File: src/rtl/video_timing_gen.sv
// Pixel-clock raster timing generator: x/y counters plus {hsync,vsync,de} and
// line/frame strobes, delayed PIPE_DLY cycles to line up with the pixel pipeline.
module video_timing_gen #(
  parameter int H_ACTIVE = 640,
  parameter int H_FP     = 16,
  parameter int H_SYNC   = 96,
  parameter int H_BP     = 48,
  parameter int V_ACTIVE = 480,
  parameter int V_FP     = 10,
  parameter int V_SYNC   = 2,
  parameter int V_BP     = 33,
  parameter bit H_POL    = 1'b0,
  parameter bit V_POL    = 1'b0,
  parameter int PIPE_DLY = 2,
  parameter int COORD_W  = 14
) (
  input  logic               clk,
  input  logic               reset,
  input  logic               i_enable,
  output logic [COORD_W-1:0] o_x,
  output logic [COORD_W-1:0] o_y,
  output logic [2:0]         o_hvesync,
  output logic               o_line_start,
  output logic               o_frame_start
);

  localparam int H_TOTAL = H_ACTIVE + H_FP + H_SYNC + H_BP;
  localparam int V_TOTAL = V_ACTIVE + V_FP + V_SYNC + V_BP;

  localparam logic [COORD_W-1:0] H_ACT_C  = COORD_W'(H_ACTIVE);
  localparam logic [COORD_W-1:0] HS_START = COORD_W'(H_ACTIVE + H_FP);
  localparam logic [COORD_W-1:0] HS_END   = COORD_W'(H_ACTIVE + H_FP + H_SYNC);
  localparam logic [COORD_W-1:0] H_LAST   = COORD_W'(H_TOTAL - 1);
  localparam logic [COORD_W-1:0] V_ACT_C  = COORD_W'(V_ACTIVE);
  localparam logic [COORD_W-1:0] VS_START = COORD_W'(V_ACTIVE + V_FP);
  localparam logic [COORD_W-1:0] VS_END   = COORD_W'(V_ACTIVE + V_FP + V_SYNC);
  localparam logic [COORD_W-1:0] V_LAST   = COORD_W'(V_TOTAL - 1);

  // Word layout throughout: {hsync, vsync, de, line_start, frame_start}.
  localparam logic [4:0] INACTIVE = {~H_POL, ~V_POL, 3'b000};

  logic [COORD_W-1:0] x_q, y_q;
  logic [COORD_W-1:0] x_nxt, y_nxt;
  logic               run_q;
  logic [4:0]         out_w;

  function automatic logic [4:0] decode(input logic [COORD_W-1:0] x,
                                        input logic [COORD_W-1:0] y,
                                        input logic               run);
    logic hs, vs, de, ls, fs;
    de = (x < H_ACT_C) && (y < V_ACT_C);
    hs = (x >= HS_START && x < HS_END) ? H_POL : ~H_POL;
    vs = (y >= VS_START && y < VS_END) ? V_POL : ~V_POL;
    ls = (x == '0);
    fs = (x == '0) && (y == '0);
    return run ? {hs, vs, de, ls, fs} : INACTIVE;
  endfunction

  // run_q marks that the pixel on x_q/y_q belongs to a running raster. When the
  // raster restarts, (0,0) is held for one cycle so its frame strobe is emitted.
  always_comb begin
    x_nxt = x_q;
    y_nxt = y_q;
    if (!i_enable || !run_q) begin
      x_nxt = '0;
      y_nxt = '0;
    end else if (x_q == H_LAST) begin
      x_nxt = '0;
      y_nxt = (y_q == V_LAST) ? '0 : y_q + COORD_W'(1);
    end else begin
      x_nxt = x_q + COORD_W'(1);
    end
  end

  always_ff @(posedge clk) begin
    if (reset) begin
      x_q   <= '0;
      y_q   <= '0;
      run_q <= i_enable;
    end else begin
      x_q   <= x_nxt;
      y_q   <= y_nxt;
      run_q <= i_enable;
    end
  end

  generate
    if (PIPE_DLY == 0) begin : g_aligned
      // Decode the upcoming pixel so the registered word lines up with o_x/o_y.
      logic [4:0] out_q;
      always_ff @(posedge clk) begin
        if (reset) out_q <= INACTIVE;
        else       out_q <= decode(x_nxt, y_nxt, i_enable);
      end
      assign out_w = out_q;
    end else begin : g_delayed
      logic [4:0] raw_cur;
      logic [4:0] pipe [PIPE_DLY];
      assign raw_cur = decode(x_q, y_q, run_q);
      always_ff @(posedge clk) begin
        if (reset) begin
          for (int i = 0; i < PIPE_DLY; i++) pipe[i] <= INACTIVE;
        end else begin
          pipe[0] <= raw_cur;
          for (int i = 1; i < PIPE_DLY; i++) pipe[i] <= pipe[i-1];
        end
      end
      assign out_w = pipe[PIPE_DLY-1];
    end
  endgenerate

  assign o_x           = x_q;
  assign o_y           = y_q;
  assign o_hvesync     = out_w[4:2];
  assign o_line_start  = out_w[1];
  assign o_frame_start = out_w[0];

endmodule

File: config.mk
export PLATFORM = asap7
export DESIGN_NAME = video_timing_gen
export DESIGN_NICKNAME = d
export VERILOG_FILES = /design/src/rtl/video_timing_gen.sv
export SDC_FILE = /design/constraint.sdc
export NUM_CORES = 1
export LEC_CHECK = 0
export ABC_AREA = 1
export BUFFER_PORTS_ARGS = -buffer_cell BUFx2_ASAP7_75t_R
export CORE_ASPECT_RATIO = 1.75
export CORE_MARGIN = 1
export CORE_UTILIZATION = 45
export CORNER = WC
export DETAILED_ROUTE_END_ITERATION = 6
export PLACE_DENSITY = 0.67
export SKIP_CTS_REPAIR_TIMING = 1
export SLEW_MARGIN = 20
export SYNTH_ARGS = -nofsm -noshare
export SYNTH_HDL_FRONTEND = slang
export SYNTH_SLANG_ARGS = --single-unit
export TNS_END_PERCENT = 30
File: constraint.sdc
# times in ps, capacitances in fF
create_clock -name clk -period 1030 [get_ports clk]
set_input_delay 154.5 -clock clk [delete_from_list [all_inputs] [get_ports clk]]
set_output_delay 154.5 -clock clk [all_outputs]
set_load 1 [all_outputs]
==> implementation parameters, run 1 <==
Parameter                              Value

STA
  Minimum clock period ... 451 ps
  RSZ-0062 raised after global routing ... no
  Post-route fraction of the period consumed by the critical path ... 43.8%
  Rel. slew slack ... 49.6%
  Slew at the pin with the worst max-slew slack ... 161 ps
  Total negative setup slack ... 0 ps
  Post-route clock skew ... 5.43 ps
  Achievable clock frequency ... 2220 MHz
  Number of hold violations in the final report ... 0
  Final-report max-slew violation count ... 0
  Final Setup Violations ... 0

Placed design
  Quantity of I/O buffers inserted on ports ... 35
  Cell Area, Placed ... 35.2 um^2
  Gpl congestion ... 0.546
  Post-DP HPWL ... 442 um

Die
  Effective utilization at floorplan ... 46.3%
  Std-Cell Core Area ... 67.7 um^2
  Number of top-level pins ... 36
  Floorplan die height ... 13.0 um
  Total number of placement rows ... 40
  DIE WIDTH ... 8.30 um
  Die Footprint ... 108 um^2

Power
  Cell internal power dissipation ... 61.6 uW
  Post-layout total power ... 76.3 uW
  Relative contribution of the clock network to total power ... 49.7%
  Sequential group share of total power ... 46.8%
  Max VDD drop ... 0.689 mV
  PwrDens ... 2070 nW/um^2
  Net switching fraction of the power ... 18.6%
  Switching pwr ... 14.2 uW
  Leakage power total ... 0.476 uW
  Portion of total power attributed to combinational logic ... 3.5%

Synth
  Count of distinct cell types in the synthesized netlist ... 31
  Number of standard cells after synthesis ... 251
  Avg Cell Area, Syn ... 0.125 um^2
  Warnings from Yosys ... 1
  Total of flip-flops plus latches after synthesis ... 39
  Synth Net Count ... 254
  Sequential fraction of the synthesis area ... 36.3%
  Area of the mapped netlist ... 31.3 um^2

Run
  Max-Cap Viols ... 0

Drt
  DRC errors left ... 0
  WL/cell ... 1.46 um
  Vias per std cell ... 5.39
  Antenna viol nets, final ... 0
  Total via count after detailed routing ... 1972
  First-pass iteration count of the detailed router ... 2
  Number of violations reported at the end of detailed-routing iteration 0 ... 30
  Final routed wirelength across all metal layers ... 535 um

Clocking
  Clock buffer count from CTS ... 5
  Root cell of the clock tree ... BUFx4_ASAP7_75t_R
  Number of levels in the clock H-tree ... 2
  Clock insertion delay at the later pin of the skew report ... 82 ps
  TritonCTS clock tree ... built
  Deepest clock path buffer count ... 2
  Number of sinks handled by clock tree synthesis ... 39
  Clock input transition at the sequential cells of the worst setup and hold paths ... 38 ps

GRT
  Number of global-route vias before repair ... 1981
  Largest net degree at the start of global routing ... 14
  Overflow left after global routing ... 0
  All-Layer GR Usage ... 6.75%
  Global-route wire length before repair ... 889 um

Final layout
  Antenna Cells ... 0
  Share of cells above drive strength 1 ... 33.6%
  Layout overhead on the synthesized area ... 17.6%
  Cell area after layout ... 36.8 um^2
  Nets@finish ... 288
  Utilization after layout ... 54.4%
  Commonest cells after routing, fill and taps aside ... INVx1_ASAP7_75t_R, DFFHQNx1_ASAP7_75t_R, BUFx2_ASAP7_75t_R

Critical path
  Startpoint of the most critical register-to-register path ... o_x[3]
  Sort of element at the start of the critical path ... register
  Register-to-Register Setup Slack ... 588 ps
  Crit Path Category ... reg -> out
  Capture point of the worst reg-to-reg path ... o_x[11]
  Max Fanout on Critical Path ... 5
  Critical path endpoint category ... output pin
  Worst endpoint required time ... 876 ps
  Cells on worst reg2reg path ... 6
  Data arrival time of the critical path ... 297 ps

Hold path
  Capture endpoint of the worst hold path ... g_delayed.pipe[0][8]
  Number of cells on the worst hold path ... 1
  Start point of the worst hold path ... g_delayed.pipe[0][3]
  Type of the most critical hold path ... reg -> reg

Outcome
  Status ... finished, final reports clean
critical path, cell delays in order (launching register included):
cell and delay (ps):
DFFHQNx1_ASAP7_75t_R 127, INVx1_ASAP7_75t_R 45, BUFx2_ASAP7_75t_R 42
logic make-up (layout without fill, tap and decap cells):
group                  after synthesis  in the layout  synth area share (%)
AND/OR/NAND/NOR                    118            118                  39.0
buffers and inverters               54             89                  10.2
XOR/XNOR                             3              3                  1.54
AO/OA/AOI/OAI                       37             37                  12.9
flip-flops                          39             39                  36.3
cell usage after synthesis, drive strengths merged:
cell type | n | share of area (%)
INV | 46 | 7.0
DFFHQN | 39 | 36
NOR2 | 35 | 12
NAND2 | 26 | 7.8
AND3 | 18 | 5.0
AOI21 | 16 | 6.0
AND2 | 15 | 4.6
AO21 | 8 | 2.4
BUF | 8 | 3.1
OAI21 | 7 | 2.6
NAND3 | 6 | 3.1
OA21 | 6 | 2.0
OR3 | 6 | 1.7
AND4 | 3 | 0.98
NOR3 | 3 | 2.0
OR2 | 3 | 0.93
OR4 | 3 | 0.98
XOR2 | 3 | 1.5
layer usage:
layer	vias up	global-route usage [%]	routed length, um
M7	-	0	0
M6	0	0	0
M5	0	3.18	24
M4	23	2.22	34
M3	59	15.7	298
M2	1043	11.5	177
M1	847	-	-
area by class of cell:
class	count	area, um^2
fill	394	30.9
multi-input combinational	158	16.7
sequential	39	11.4
timing repair buffer	35	2.55
tap	80	2.33
inverter	46	2.20
clock buffer	8	1.59
power groups by stage:
stage | clock network, uW | logic [uW] | registers [uW]
final | 37.9 | 2.68 | 35.7
after global routing | 39.5 | 2.82 | 35.6
after CTS | 38.3 | 2.72 | 35.7
after detailed placement | 0 | 2.71 | 37.1
after global placement | 0 | 2.70 | 37.1
after floorplan | 0 | 2.36 | 37.1
worst max-delay path by stage:
stage | start | cells past startpoint | end | slack (ps)
CTS | o_x[4] | 2 | o_x[4] | 577
global route | o_x[4] | 2 | o_x[4] | 565
detailed placement | reset | 7 | o_x[11] | 526
finish | o_x[4] | 2 | o_x[4] | 579
global placement | reset | 7 | o_x[11] | 531
floorplan | reset | 7 | o_x[7] | 622
state kept, by name, summed over array words and instances, names as in the netlist:
register        cells
g_delayed.pipe     10
o_x                14
run_q               1
o_y                14
metrics by stage:
step                      setup slack (ps)  std cells  hold slack [ps]
final                                  579        366             67.2
after global routing                   565        366             69.1
after CTS                              577        366             67.6
after detailed placement               526        358             67.8
after global placement                 531        358             68.3
after floorplan                        622        251             67.4
No activity file was read; power rests on OpenSTA's default activity.
==> run 2, diff against run 1 <==
--- a/config.mk
+++ b/config.mk
@@ -12,7 +12,7 @@
 export CORE_UTILIZATION = 45
 export CORNER = WC
 export DETAILED_ROUTE_END_ITERATION = 6
-export PLACE_DENSITY = 0.67
+export PLACE_DENSITY = 0.69
 export SKIP_CTS_REPAIR_TIMING = 1
 export SLEW_MARGIN = 20
 export SYNTH_ARGS = -nofsm -noshare
==> constraint.sdc (replaced) <==
# times in ps, capacitances in fF
create_clock -name clk -period 390 [get_ports clk]
set_input_delay 58.5 -clock clk [delete_from_list [all_inputs] [get_ports clk]]
set_output_delay 58.5 -clock clk [all_outputs]
set_load 1 [all_outputs]
==> run 2 against run 1 <==
  * Clock skew shrank 1.0 ps
  * Clock-buffer cell count fell by 2
  * Sequential share of layout area shrank 1.1 points
  * Die area stayed put
  * Final cell count rose by 7.4%
  * First-iteration DRC count shrank 23%
  * Utilization up 2.0 points
  * Sequential cell count unchanged
  * Global-route usage about the same
  * Non-clock buffer count grew 27
==> implementation parameters, run 2 (same netlist as run 1, synthesis figures left out) <==
Parameter                              Value

Outcome
  Status ... finished, final reports clean

Power
  PwrDens ... 4270 nW/um^2 (+110%)
  Leakage power total ... 0.509 uW (+6.9%)
  Cell internal power dissipation ... 125 uW (+100%)
  Sequential group share of total power ... 57.8% (+11 points)
  Post-layout total power ... 163 uW (+110%)
  Portion of total power attributed to combinational logic ... 4.4% (+0.9 points)
  Relative contribution of the clock network to total power ... 37.9% (-12 points)
  Switching pwr ... 37.2 uW (+160%)
  Net switching fraction of the power ... 22.9% (+4.2 points)
  Max VDD drop ... 1.11 mV (+61%)

STA
  Rel. slew slack ... 66.5% (+17 points)
  Minimum clock period ... 377 ps
  Post-route clock skew ... 4.40 ps (-1.03 ps)
  Post-route fraction of the period consumed by the critical path ... 96.7%
  Final Setup Violations ... 0 (unchanged)
  Final-report max-slew violation count ... 0 (unchanged)
  Slew at the pin with the worst max-slew slack ... 107 ps (-54.1 ps)
  Total negative setup slack ... 0 ps (unchanged)
  Achievable clock frequency ... 2650 MHz
  Number of hold violations in the final report ... 0 (unchanged)

Clocking
  Clock input transition at the sequential cells of the worst setup and hold paths ... 36 ps (about the same)
  Deepest clock path buffer count ... 2 (unchanged)
  Number of sinks handled by clock tree synthesis ... 39 (unchanged)
  Root cell of the clock tree ... BUFx4_ASAP7_75t_R
  Clock insertion delay at the later pin of the skew report ... 82 ps (about the same)
  TritonCTS clock tree ... built
  Number of levels in the clock H-tree ... 2 (unchanged)
  Clock buffer count from CTS ... 5 (unchanged)

Die
  Die Footprint ... 108 um^2 (unchanged)
  Floorplan die height ... 13.0 um (unchanged)
  Effective utilization at floorplan ... 46.3% (unchanged)
  Total number of placement rows ... 40 (unchanged)
  DIE WIDTH ... 8.30 um (unchanged)
  Number of top-level pins ... 36 (unchanged)
  Std-Cell Core Area ... 67.7 um^2 (unchanged)

Critical path
  CP max stage cell ... DFFHQNx1_ASAP7_75t_R
  Maximum cell stage delay along the critical path ... 101 ps (-26 ps)
  Bufs and invs on worst path ... 2 (unchanged)
  Crit Path Category ... reg -> reg
  Max Fanout on Critical Path ... 5 (unchanged)
  Cell family with the largest share of critical-path delay ... simple AND/OR/NAND/NOR gates
  Ordered cell list for the critical path ... NOR2x2, NAND2x2, BUFx2, NOR2x2, NAND2x2, INVx2, NAND2x1, AND3x1
  Data arrival time of the critical path ... 440 ps (+144 ps)
  Critical path endpoint category ... register
  Worst endpoint required time ... 453 ps (-422 ps)
  Sort of element at the start of the critical path ... register

Drt
  WL/cell ... 1.38 um (-5.7%)
  Number of violations reported at the end of detailed-routing iteration 0 ... 23 (-23%)
  DRC errors left ... 0 (unchanged)
  Final routed wirelength across all metal layers ... 542 um (+1.3%)
  Vias per std cell ... 5.32 (-1.2%)
  Total via count after detailed routing ... 2092 (+6.1%)
  First-pass iteration count of the detailed router ... 2 (unchanged)
  Antenna viol nets, final ... 0 (unchanged)

GRT
  Number of global-route vias before repair ... 2113 (+6.7%)
  Largest net degree at the start of global routing ... 14 (unchanged)
  All-Layer GR Usage ... 6.70% (-0.046 points)
  Overflow left after global routing ... 0 (unchanged)
  Global-route wire length before repair ... 901 um (+1.3%)

Final layout
  Antenna Cells ... 0 (unchanged)
  Commonest cells after routing, fill and taps aside ... BUFx2_ASAP7_75t_R, INVx1_ASAP7_75t_R, DFFHQNx1_ASAP7_75t_R
  Nets@finish ... 315 (+9.4%)
  Fill cell count ... 415 (+5.3%)
  Share of cells above drive strength 1 ... 39.3% (+5.7 points)
  Layout overhead on the synthesized area ... 21.9%
  Cell area after layout ... 38.1 um^2 (+3.6%)
  Utilization after layout ... 56.4% (+2.0 points)
  Most common library cell in the layout ignoring fill and taps ... BUFx2_ASAP7_75t_R

Hold path
  Type of the most critical hold path ... in -> reg

Placed design
  Quantity of I/O buffers inserted on ports ... 35 (unchanged)
  Gpl congestion ... 0.540 (-1.1%)
  Post-DP HPWL ... 453 um (+2.5%)
  Cell Area, Placed ... 36.6 um^2 (+3.9%)

Run
  Max-Cap Viols ... 0 (unchanged)
[run 2: cell count changes in the layout (fill, tap and decap cells not counted), sizes merged]
cell | previous run | this run
INV | 46 | 48
BUF | 43 | 68
[run 2: worst paths after layout]
check	startpoint	end	slack (ps)	cells after the start
max	o_x[1]	o_x[12]	13	8
min	reset	g_delayed.pipe[0][7]	3	2
max reg2reg	o_x[1]	o_x[12]	13	8
min reg2reg	g_delayed.pipe[0][3]	g_delayed.pipe[0][8]	68	1
[run 2: final cells by class]
type / instances / area [um^2] / share of cell area (%)
clock inverter: 2 / 0.175 / 0.459
timing repair buffer: 62 / 4.59 / 12.0
inverter: 46 / 2.20 / 5.77
multi-input combinational: 158 / 16.7 / 43.9
tap: 80 / 2.33 / 6.12
sequential: 39 / 11.4 / 29.8
clock buffer: 6 / 0.714 / 1.87
[run 2: power by group through the flow]
| stage | clock network (uW) | registers [uW] | logic (uW) |
|---|---|---|---|
| after detailed placement | 0 | 97.8 | 6.98 |
| final | 61.6 | 94.0 | 7.09 |
| after global routing | 65.8 | 93.9 | 7.44 |
| after CTS | 62.7 | 94.0 | 6.99 |
| after global placement | 0 | 97.8 | 6.95 |
| after floorplan | 0 | 97.8 | 5.75 |
[run 2: per-layer routing]
layer / wire (um) / share of wire [%] / up-vias / GRT usage (%)
M1: - / - / 902 / -
M2: 176 / 32 / 1092 / 11.3
M3: 305 / 56 / 74 / 15.8
M4: 37 / 6.8 / 24 / 2.42
M5: 21 / 3.9 / 0 / 2.90
M6: 0 / 0 / 0 / 0
M7: 0 / 0 / - / 0
[run 2: metrics by stage]
step	hold slack, ps	setup WS, ps	std cells
after global routing	0.365	-3.18	393
after floorplan	42.5	13.2	251
final	2.61	12.7	393
after detailed placement	68.3	10.2	376
after CTS	-21.7	6.69	384
after global placement	67.7	16.2	376
